## config.mk

```make
export PLATFORM = ihp-sg13g2
export DESIGN_NAME = q2a03_oam_dma
export DESIGN_NICKNAME = d
export VERILOG_FILES = /design/src/rtl/q2a03_pkg.sv /design/src/rtl/q2a03_phase_div.sv /design/src/rtl/q2a03_oam_dma.sv
export SDC_FILE = /design/constraint.sdc
export NUM_CORES = 1
export LEC_CHECK = 0
export ABC_AREA = 1
export BUFFER_PORTS_ARGS = -buffer_cell sg13g2_buf_2
export CAP_MARGIN = 15
export CORE_MARGIN = 30
export CORE_UTILIZATION = 35
export DETAILED_ROUTE_END_ITERATION = 12
export HOLD_SLACK_MARGIN = 0.12
export PLACE_DENSITY = 0.54
export SYNTH_ARGS = -nofsm -noshare
export SYNTH_HDL_FRONTEND = slang
export SYNTH_SLANG_ARGS = --single-unit
```

## constraint.sdc

```tcl
create_clock -name G_clock -period 1.7 [get_ports G_clock]
set_input_delay 0.255 -clock G_clock [delete_from_list [all_inputs] [get_ports G_clock]]
set_output_delay 0.255 -clock G_clock [all_outputs]
set_load 0.03 [all_outputs]
```

## src/rtl/q2a03_pkg.sv

```systemverilog
// Shared types and constants for the 2A03 bus-side blocks (OAM DMA, CPU core, APU).
package q2a03_pkg;

  typedef logic [7:0]  reg8_type;
  typedef logic [15:0] reg16_type;

  typedef enum logic [2:0] {
    IDLE  = 3'd0,
    HALT  = 3'd1,
    ALIGN = 3'd2,
    READ  = 3'd3,
    WRITE = 3'd4,
    DONE  = 3'd5
  } dma_state_t;

  localparam reg16_type   TRIGGER_ADDR_DEF = 16'h4014;
  localparam reg16_type   OAM_ADDR_DEF     = 16'h2004;
  localparam int unsigned CLK_DIV_DEF      = 12;
  localparam int unsigned PHY2_START_DEF   = 6;

endpackage

```

## src/rtl/q2a03_phase_div.sv

```systemverilog
// Master-clock divider: tick counter giving the CPU-cycle wrap strobe, phase-2 and cycle parity.
module q2a03_phase_div
  import q2a03_pkg::*;
#(
  parameter int unsigned CLK_DIV    = CLK_DIV_DEF,
  parameter int unsigned PHY2_START = PHY2_START_DEF
) (
  input  logic G_clock,
  input  logic G_reset,
  input  logic G_ready,
  output logic wrap,
  output logic phy2,
  output logic odd
);

  localparam int unsigned TW = (CLK_DIV > 1) ? $clog2(CLK_DIV) : 1;

  logic [TW-1:0] tick_q;
  logic          odd_q;

  assign wrap = G_ready && (tick_q == TW'(CLK_DIV - 1));
  assign phy2 = (tick_q >= TW'(PHY2_START));
  assign odd  = odd_q;

  always_ff @(posedge G_clock) begin
    if (!G_reset) begin
      tick_q <= '0;
      odd_q  <= 1'b0;
    end else if (wrap) begin
      tick_q <= '0;
      odd_q  <= ~odd_q;
    end else if (G_ready) begin
      tick_q <= tick_q + 1'b1;
    end
  end

endmodule

```

## src/rtl/q2a03_oam_dma.sv

```systemverilog
// Sprite DMA engine: halts the CPU on a $4014 write and streams one page into OAM, else bus passthrough.
module q2a03_oam_dma
  import q2a03_pkg::*;
#(
  parameter int unsigned CLK_DIV      = CLK_DIV_DEF,
  parameter int unsigned PHY2_START   = PHY2_START_DEF,
  parameter reg16_type   TRIGGER_ADDR = TRIGGER_ADDR_DEF,
  parameter reg16_type   OAM_ADDR     = OAM_ADDR_DEF
) (
  input  logic        G_clock,
  input  logic        G_reset,
  input  logic        G_ready,
  input  logic [15:0] cpu_addr,
  input  logic [7:0]  cpu_wr_data,
  input  logic        cpu_rdwr,
  output logic [7:0]  cpu_rd_data,
  output logic        cpu_ready,
  output logic [15:0] bus_addr,
  output logic [7:0]  bus_wr_data,
  output logic        bus_rdwr,
  input  logic [7:0]  bus_rd_data,
  output logic        bus_phy2,
  output logic        dma_active
);

  dma_state_t state_q, state_d;
  logic       halt_q, halt_d;
  reg8_type   idx_q, idx_d;
  reg8_type   page_q, page_d;
  reg8_type   data_q, data_d;
  logic       wrap;
  logic       odd;

  q2a03_phase_div #(
    .CLK_DIV    (CLK_DIV),
    .PHY2_START (PHY2_START)
  ) u_phase_div (
    .G_clock (G_clock),
    .G_reset (G_reset),
    .G_ready (G_ready),
    .wrap    (wrap),
    .phy2    (bus_phy2),
    .odd     (odd)
  );

  always_ff @(posedge G_clock) begin
    if (!G_reset) begin
      state_q <= IDLE;
      halt_q  <= 1'b0;
      idx_q   <= '0;
      page_q  <= '0;
      data_q  <= '0;
    end else begin
      state_q <= state_d;
      halt_q  <= halt_d;
      idx_q   <= idx_d;
      page_q  <= page_d;
      data_q  <= data_d;
    end
  end

  always_comb begin
    state_d = state_q;
    halt_d  = halt_q;
    idx_d   = idx_q;
    page_d  = page_q;
    data_d  = data_q;
    if (wrap) begin
      unique case (state_q)
        IDLE: begin
          if (!cpu_rdwr && cpu_addr == TRIGGER_ADDR) begin
            page_d  = cpu_wr_data;
            idx_d   = '0;
            halt_d  = 1'b1;
            state_d = HALT;
          end
        end
        // odd is the parity of the HALT cycle; the next cycle is odd when this one is even
        HALT:  state_d = odd ? READ : ALIGN;
        ALIGN: state_d = READ;
        READ: begin
          data_d  = bus_rd_data;
          state_d = WRITE;
        end
        WRITE: begin
          // 8-bit increment also returns idx to zero after the last byte
          idx_d   = idx_q + 8'd1;
          state_d = (idx_q == 8'hFF) ? DONE : READ;
        end
        DONE: begin
          halt_d  = 1'b0;
          state_d = IDLE;
        end
        default: state_d = IDLE;
      endcase
    end
  end

  always_comb begin
    bus_addr    = cpu_addr;
    bus_wr_data = cpu_wr_data;
    bus_rdwr    = cpu_rdwr;
    unique case (state_q)
      READ: begin
        bus_addr = {page_q, idx_q};
        bus_rdwr = 1'b1;
      end
      WRITE: begin
        bus_addr    = OAM_ADDR;
        bus_rdwr    = 1'b0;
        bus_wr_data = data_q;
      end
      default: ;
    endcase
  end

  assign cpu_rd_data = bus_rd_data;
  assign cpu_ready   = G_ready & ~halt_q;
  assign dma_active  = (state_q != IDLE);

endmodule

```

==> results of run 1 <==
==> synthesized netlist by cell type, drive strengths merged <==
| cell type | count | share of area (%) |
|---|---|---|
| a22oi | 3 | 0.87 |
| nand4 | 6 | 1.8 |
| nand2b | 1 | 0.24 |
| a21oi | 22 | 5.4 |
| nor3 | 18 | 4.4 |
| buf | 18 | 4.9 |
| nor2 | 46 | 9.1 |
| o21ai | 34 | 8.3 |
| xnor2 | 3 | 1.2 |
| dlygate4sd1 | 1 | 0.39 |
| nand3 | 10 | 2.4 |
| a21o | 2 | 0.68 |
| nand2 | 45 | 9.1 |
| nand3b | 1 | 0.34 |
| nor2b | 1 | 0.24 |
| and2 | 2 | 0.49 |
| dfrbpq | 33 | 43 |
| tiehi | 1 | 0.19 |
| inv | 44 | 6.6 |
==> worst paths after layout <==
kind,end,from
setup / recovery,bus_addr[15],state_q[0]
hold / removal,page_q[1],cpu_wr_data[1]
setup reg to reg,page_q[4],u_phase_div.tick_q[1]
hold reg to reg,data_q[0],data_q[0]
==> layout by cell type, fill, tap and decap left out, types with 10 or more instances in the layout <==
master / netlist / layout
a21oi_1: 22 / 22
buf_1: 11 / 16
buf_2: 3 / 74
dfrbpq_1: 33 / 33
inv_1: 42 / 49
nand2_1: 41 / 40
nand3_1: 10 / 10
nor2_1: 44 / 43
nor3_1: 18 / 18
o21ai_1: 34 / 34
tiehi: 1 / 33
==> metrics by stage <==
stage / setup WS (ps) / util, % / area, um2 / std cells
floorplan: 399.5 / - / 3961 / 323
global placement: 210.6 / 43.37 / 4547 / 394
global route: 12.83 / 45.08 / 4727 / 410
finish: 174.9 / 45.08 / 4727 / 410
detailed placement: 215.9 / 43.37 / 4547 / 394
CTS: 20.72 / 44.98 / 4716 / 410
==> worst register-to-register path, stage delays in order, from the launching register on <==
cell and delay, ps:
dfrbpq_1 210, inv_1 60, nor2_2 90, nand3_1 190
inv_2 110, nand4_1 110, buf_1 170, buf_1 130
nor2_1 100, nor3_1 60
==> per-layer routing <==
layer	share of wire [%]	vias to the layer above	wire [um]	GRT usage (%)
Metal5	0	-	0	0
Metal3	45	19	4091	7.678
Metal1	-	1147	-	-
Metal4	0.95	0	87	0
Metal2	55	892	5011	11.88
==> power breakdown <==
| part | total [uW] | internal, uW | switching (uW) |
|---|---|---|---|
| combinational | 152 | 55.7 | 96.0 |
| clock | 407 | 206 | 201 |
| sequential | 1050 | 1050 | 1.54 |
==> sequential cells by signal (all words and copies together) (netlist names) <==
name                flops
idx_q                   8
u_phase_div.tick_q      4
data_q                  8
halt_q                  1
page_q                  8
u_phase_div.odd         1
state_q                 3
==> cells by family (layout without fill, tap and decap cells) <==
family	after synthesis	in the layout
XOR/XNOR	3	3
buffers and inverters	63	150
AO/OA/AOI/OAI	61	61
other	1	33
flip-flops	33	33
AND/OR/NAND/NOR	130	130
==> final cells by class <==
| cell class | instances | area, um2 |
|---|---|---|
| clock buffers | 9 | 130.6 |
| fillers | 702 | 5757 |
| inverters | 44 | 246.8 |
| multi-input cells | 194 | 1667 |
| tie cells | 33 | 239.5 |
| repair buffers | 90 | 787.5 |
| flip-flops and latches | 33 | 1617 |
| clock inverters | 7 | 38.10 |
==> flow_summary_export.csv, run 1 <==
group,metric,value,unit
status,status,"finished clean",
worst_setup_path,cp_max_fo,8,
global_route,grt.total_usage,4.775,%
cts,cts_made_buffers,9,
sta,final_hold_viol_count,0,
yosys,synthCells,291,
worst_setup_path,critPathCaptureType,"primary output",
sta,slew_violations,0,
drt,wl,9.190,mm
drt,wl_per_cell,22.41,um
pwr,p_total,1613,uW
yosys,syn_avg_cell_area,12.81,um2
yosys,synth_comb_area_leader,"simple AND/OR/NAND/NOR gates",
global_route,grt_pass1_vias,2148,
die,initial_core_util,35.57,%
worst_setup_path,cp.depth,8,
worst_setup_path,slowest_delay,250,ps
worst_setup_path,crit_arrival,1270,ps
global_route,overflow,0,
yosys,syn-cell-area,3729,um2
cts,cts_root_buf,"buf_4",
cts,post_cts_resized,0,
drt,avgViaCountPerCell,5.020,
sta,rsz0062_at_grt,"no",
pwr,ir_drop,3.454,mV
worst_setup_path,cpMaxStageDelayCell,"dfrbpq_1",
worst_setup_path,path_buf_inv,3,
worst_setup_path,required,1440,ps
cts,cts.sinks,33,
worst_setup_path,worstSetupPathType,"register to primary output",
cells_and_area,layout.nets,441,
job,drv_cap,0,
sta,slew_headroom,90.24,%
cts,hold_buffers,0,
drt,drc,0,
sta,drv_fanout,0,
sta,period_share,89.71,%
drt,ant_nets,0,
die,io_pins,72,
place,io_buffers,71,
cts,post-cts-setup-buffers,0,
drt,via_count,2058,
die,dieArea,26640,um2
cts,tritoncts,"done",
worst_setup_path,startpoint_type,"register",
sta,finalSetupViolCount,0,
place,dp_hpwl,7.692,mm
cells_and_area,syn_to_final_growth,26.76,%
worst_setup_path,rrSetupSlack,350,ps
min_path,hold_class,"primary input to register",
yosys,synth_cell_type_count,26,
sta,holdWs,230.3,ps
yosys,synth.area.mux_share,0,%
worst_setup_path,worst_path_dominant_cell_family,"buffers and inverters",
cells_and_area,antenna_cells,0,
cells_and_area,drive_gt1_share,22.68,%
yosys,ys_seq_area_share,43.36,%
global_route,grt_pass1_wl,13.81,mm
die,die_width,163.2,um
drt,drtPass1Iterations,4,
pwr,p_per_area,341.2,nW/um2
cts,path_clk_slew,40,ps
pwr,power_leakage,0.3670,uW
sta,fmax,655.7,MHz
die,core,10480,um2
yosys,synth_compound_area_share,15.18,%
die,num_tap_cells,0,
min_path,holdPathStages,3,
yosys,ys_warn_count,1,
drt,drt-initial-drc-count,72,
worst_setup_path,worstPathCellList,"nor2_2 -> nand2_2 -> inv_1 -> nor2_2 -> buf_2 -> nand2_1 -> o21ai_1 -> buf_2",
cts,cts_max_level,3,
yosys,synth-simple-area-share,28.18,%
cts,clock_latency,220,ps
cts,clk_path_buf_depth,2,
die,chipHeight,163.2,um
global_route,grt_max_degree,9,
sta,worst_pin_slew,244.8,ps
sta,period_needed,1525,ps
global_route,antenna_found_initial,0,
die,fp-row-count,27,
yosys,synth-seq-cells,33,
sta,fin_setup_tns,0,ps
sta,skew,4.491,ps
worst_setup_path,r2r_cells,9,
place,gp_congestion,0.5295,
yosys,synthXorXnorAreaFrac,1.168,%
No activity file was read; power rests on OpenSTA's default activity.
==> run 2: changes to the inputs <==
==> constraint.sdc (replaced) <==
create_clock -name G_clock -period 1.7 [get_ports G_clock]
set_input_delay 0 -clock G_clock [delete_from_list [all_inputs] [get_ports G_clock]]
set_output_delay 0 -clock G_clock [all_outputs]
set_load 0.03 [all_outputs]
==> run 2 against run 1 <==
Design area up 5.5%; wire length grew 2.4%; first-iteration DRC count is 25% higher; critical path type unchanged.
==> flow_summary_export.csv, run 2 (synthesis results as in run 1) <==
group,metric,value,unit
global_route,busiest_layer,"Metal2",
worst_setup_path,required,1700,ps
cts,cts.sinks,33,
sta,period_needed,1451,ps
cts,cts_made_buffers,9,
global_route,grt_util_metal3,7.678,%
sta,worst_slack,248.9,ps
sta,fmax,689.1,MHz
die,num_tap_cells,0,
worst_setup_path,r2r-start,"state_q[0]",
cts,clk_path_buf_depth,2,
sta,finalSetupViolCount,0,
die,die_width,163.2,um
job,drv_cap,0,
worst_setup_path,worstPathCellList,"nor2_1 -> nand2_2 -> inv_1 -> nor2_2 -> buf_1 -> nand2_1 -> o21ai_1 -> buf_2",
drt,avgViaCountPerCell,4.969,
drt,drt-initial-drc-count,90,
cells_and_area,antenna_cells,0,
cells_and_area,stdcell_count,425,
die,chipHeight,163.2,um
worst_setup_path,startpoint_type,"register",
global_route,grt_pass1_vias,2192,
cells_and_area,reg_top3,"data_q (8), idx_q (8), page_q (8)",
worst_setup_path,rrSetupSlack,290,ps
cells_and_area,drive_gt1_share,20.71,%
min_path,worstHoldStart,"cpu_addr[2]",
cells_and_area,fin_util,47.56,%
cts,tritoncts,"done",
global_route,grt_max_degree,9,
worst_setup_path,cp_max_fo,8,
worst_setup_path,crit_arrival,1450,ps
global_route,overflow,0,
worst_setup_path,worstSetupPathType,"register to primary output",
worst_setup_path,r2r-end,"page_q[4]",
cts,post-cts-setup-buffers,0,
die,initial_core_util,35.57,%
cells_and_area,num-fill-cells,686,
place,dp_slack,294.4,ps
sta,final_hold_viol_count,0,
global_route,antenna_found_initial,0,
global_route,gr-usage-metal4,0,%
sta,fin_setup_tns,0,ps
pwr,power_leakage,0.3577,uW
min_path,holdPathStages,5,
drt,drc,0,
status,status,"finished clean",
place,dp_hpwl,7.645,mm
min_path,hold_class,"primary input to register",
pwr,ir_drop,3.904,mV
worst_setup_path,r2r_cells,7,
cells_and_area,layout_common_cells,"71 x buf_2, 49 x inv_1, 44 x nor2_1, 41 x nand2_1, 34 x o21ai_1",
drt,ant_nets,0,
sta,slew_headroom,85.72,%
pwr,p_per_area,329.4,nW/um2
sta,period_share,85.36,%
die,core,10480,um2
cells_and_area,syn_to_final_growth,33.72,%
cts,clock_latency,230,ps
worst_setup_path,slowest_delay,210,ps
cts,cts_root_buf,"buf_4",
cells_and_area,layout.nets,456,
global_route,grt.total_usage,4.861,%
cts,path_clk_slew,40,ps
sta,worst_pin_slew,358.0,ps
sta,drv_fanout,0,
drt,wl_per_cell,22.14,um
sta,rsz0062_at_grt,"no",
worst_setup_path,cpMaxStageDelayCell,"dfrbpq_1",
die,dieArea,26640,um2
die,io_pins,72,
place,gp_congestion,0.5335,
worst_setup_path,critPathCaptureType,"primary output",
worst_setup_path,path_buf_inv,3,
global_route,grt_pass1_wl,13.98,mm
cells_and_area,final_common_cell,"buf_2",
min_path,holdPathEnd,"halt_q",
drt,drtPass1Iterations,4,
place,io_buffers,71,
die,fp-row-count,27,
drt,wl,9.410,mm
global_route,use_metal2,12.27,%
cts,cts_max_level,3,
sta,slew_violations,0,
sta,skew,3.094,ps
worst_setup_path,worst_path_dominant_cell_family,"simple AND/OR/NAND/NOR gates",
drt,via_count,2112,
place,dp.cells,391,
## run 2: layer usage
layer   wire length (um)  vias to the layer above
Metal3              4205                       21
Metal5                 0                        -
Metal4               151                        0
Metal1                 -                     1182
Metal2              5053                      909
## run 2: final cells by class
class | count | area, um2 | share of cell area (%)
multi-input cells | 194 | 1660 | 33.30
clock buffers | 9 | 130.6 | 2.620
inverters | 44 | 246.8 | 4.949
tie cells | 33 | 239.5 | 4.803
flip-flops and latches | 33 | 1617 | 32.42
repair buffers | 105 | 1054 | 21.14
clock inverters | 7 | 38.10 | 0.7642
## run 2: how the worst max path moves through the flow
stage | slack (ps) | startpoint | cells after the start | endpoint
2_1_floorplan | 630 | state_q[0] | 8 | page_q[6]
3_3_place_gp | 360 | state_q[0] | 7 | page_q[4]
3_5_place_dp | 290 | state_q[0] | 7 | page_q[4]
4_1_cts | 220 | state_q[0] | 8 | bus_addr[14]
5_1_grt | 50 | state_q[0] | 8 | bus_addr[12]
6_report | 250 | state_q[0] | 8 | bus_addr[0]
## run 2: where the power goes
group	internal (uW)	switching [uW]	total, uW
Clock	206	205	412
Sequential	1050	1.42	1050
Combinational	77.7	99.4	177
Total	1340	306	1640
## run 2: worst min-delay path: stages
cell      delay, ps
buf_2            60
nand3b_1         40
nor2_1           60
nand4_1         140
a22oi_1          80
## run 2: what timing repair did
item	CTS	global route
hold endpoints to repair	28	0
hold buffers	18	0
resized for setup	0	0
## run 2: stage by stage
stage | hold WS [ps] | power (uW) | area (um2)
finish | 192.3 | 1642 | 4986
global route | 219.8 | 1706 | 4986
global placement | 171.3 | 1219 | 4523
detailed placement | 171.8 | 1219 | 4523
CTS | 193.3 | 1654 | 4986
floorplan | 90.35 | 1148 | 3961
==> run 3: changes to the inputs <==
Settings changed: BUFFER_PORTS_ARGS -buffer_cell sg13g2_buf_2 to unset, CORE_ASPECT_RATIO set to 1.4, DONT_BUFFER_PORTS set to 1, PLACE_DENSITY 0.54 to 0.46.
==> run 3 against run 2 <==
Hold slack worse by 60 ps; clock power decreased by 2%; total power fell by 2.6%; final cell count decreased by 14%; design area shrank 8.6%; sequential power is essentially flat; global-route usage decreased by 0.096 points; highest routed layer unchanged.
==> flow_summary_export.csv, run 3 (synthesis results as in run 1) <==
group,metric,value,unit
drt,via_count,1926,
drt,avgViaCountPerCell,5.262,
drt,dr.max_layer_used,"Metal4",
place,gp_congestion,0.5337,
cells_and_area,num-fill-cells,677,
worst_setup_path,r2r-end,"data_q[1]",
worst_setup_path,cp_common_cell,"inv_1",
cells_and_area,antenna_cells,0,
drt,routed-wl-metal3,4.177,mm
drt,route.metal4.wl,58,um
die,num_tap_cells,0,
min_path,worstHoldStart,"G_ready",
drt,drt-initial-drc-count,65,
drt,ant_nets,0,
sta,rsz0062_at_grt,"no",
min_path,holdPathEnd,"cpu_ready",
drt,wl_per_cell,24.94,um
worst_setup_path,rrSetupSlack,200,ps
job,drv_cap,0,
cells_and_area,fin_util,43.39,%
global_route,grt.total_usage,4.765,%
min_path,hold_class,"primary input to primary output",
cells_and_area,layout.nets,397,
drt,drtPass1Iterations,4,
cts,post-cts-setup-buffers,0,
cells_and_area,multiInputGateArea,1660,um2
worst_setup_path,slowest_delay,380,ps
sta,fmax,668.2,MHz
global_route,grt_pass1_wl,13.64,mm
cells_and_area,reg_top3,"data_q (8), idx_q (8), page_q (8)",
worst_setup_path,startpoint_type,"register",
min_path,holdPathStages,1,
cells_and_area,regArea,1617,um2
global_route,antenna_found_initial,0,
sta,skew,3.882,ps
global_route,grt_max_degree,14,
sta,fin_setup_tns,0,ps
sta,drv_fanout,0,
pwr,p_per_area,350.9,nW/um2
global_route,grt_pass1_vias,2004,
worst_setup_path,cpMaxStageDelayCell,"dlygate4sd3_1",
worst_setup_path,worstPathCellList,"inv_1 -> nor2_1 -> nand2_1 -> inv_1 -> nand2_2 -> o21ai_1 -> dlygate4sd3_1 -> a21oi_1",
die,chipHeight,182.1,um
sta,worst_pin_slew,401.9,ps
pwr,ir_drop,3.100,mV
cells_and_area,final_common_cell,"inv_1",
sta,final_hold_viol_count,0,
cts,cts_max_level,3,
cts,cts.sinks,33,
worst_setup_path,path_buf_inv,3,
global_route,overflow,0,
sta,slew_violations,0,
worst_setup_path,cp_max_fo,7,
cts,cts_root_buf,"buf_4",
die,core,10510,um2
worst_setup_path,required,1810,ps
cts,clk_path_buf_depth,2,
place,io_buffers,0,
worst_setup_path,worstSetupPathType,"register to register",
drt,wl_metal2,4.892,mm
sta,slew_headroom,83.97,%
drt,wl,9.128,mm
worst_setup_path,r2r_cells,8,
status,status,"finished clean",
cts,post_cts_resized,0,
worst_setup_path,worst_path_dominant_cell_family,"buffers and inverters",
cts,path_clk_slew,40,ps
place,dp_hpwl,7.246,mm
cells_and_area,layout_common_cells,"49 x inv_1, 44 x nor2_1, 41 x nand2_1, 34 x o21ai_1",
cts,cts_made_buffers,9,
die,dieArea,26810,um2
sta,period_needed,1497,ps
die,initial_core_util,35.48,%
pwr,power_leakage,0.3871,uW
drt,drc,0,
sta,period_share,88.03,%
cts,tritoncts,"done",
worst_setup_path,crit_arrival,1600,ps
cells_and_area,drive_gt1_share,6.831,%
sta,finalSetupViolCount,0,
die,fp-row-count,32,
cts,clock_latency,220,ps
worst_setup_path,critPathCaptureType,"register",
cells_and_area,syn_to_final_growth,22.29,%
worst_setup_path,r2r-start,"state_q[1]",
worst_setup_path,cp.depth,8,
die,io_pins,72,
die,die_width,147.2,um
run 3: power by group:
part | internal, uW | switching [uW] | total, uW
Sequential | 1050 | 1.43 | 1050
Clock | 206 | 199 | 405
Combinational | 56.1 | 85.1 | 141
Total | 1310 | 285 | 1600
run 3: cell type report:
cell class              count  share of cell area [%]
flip-flops and latches     33                   35.46
inverters                  44                   5.412
clock inverters             7                  0.8357
repair buffers             46                   13.77
clock buffers               9                   2.865
tie cells                  33                   5.253
multi-input cells         194                   36.41
run 3: per-layer routing:
layer   vias up  GRT usage (%)
Metal3       17          7.692
Metal4        0              0
Metal2      840          11.80
Metal1     1069              -
Metal5        -              0
run 3: worst max-delay path by stage:
| stage | startpoint | end | slack [ps] |
|---|---|---|---|
| after floorplan | state_q[0] | page_q[6] | 630 |
| after global placement | u_phase_div.tick_q[0] | idx_q[7] | 320 |
| after detailed placement | u_phase_div.tick_q[0] | idx_q[7] | 360 |
| after CTS | state_q[1] | bus_addr[7] | 170 |
| after global routing | state_q[1] | bus_addr[7] | 40 |
| final | state_q[1] | data_q[1] | 200 |
run 3: repair_timing:
item | in CTS | in global routing
hold buffers | 19 | 0
setup endpoints to repair | 0 | 0
hold endpoints to repair | 36 | 0
run 3: stage by stage:
stage | total power (uW) | hold slack (ps) | cell area [um2] | worst slack [ps] | instances
floorplan | 1148 | 90.35 | 3961 | 631.1 | 323
detailed placement | 1166 | 0.1345 | 4066 | 363.2 | 329
CTS | 1622 | 140.5 | 4545 | 171.6 | 364
finish | 1600 | 132.3 | 4560 | 203.5 | 366
global route | 1666 | 141.2 | 4560 | 43.91 | 366
global placement | 1166 | 0.1324 | 4066 | 324.9 | 329
run 3: worst register-to-register path, stage delays in order, from the launching register on:
cell and delay [ps]:
dfrbpq_1 200, inv_1 70, nor2_1 60, nand2_1 210, inv_1 220, nand2_2 120, o21ai_1 90, dlygate4sd3_1 380
a21oi_1 30
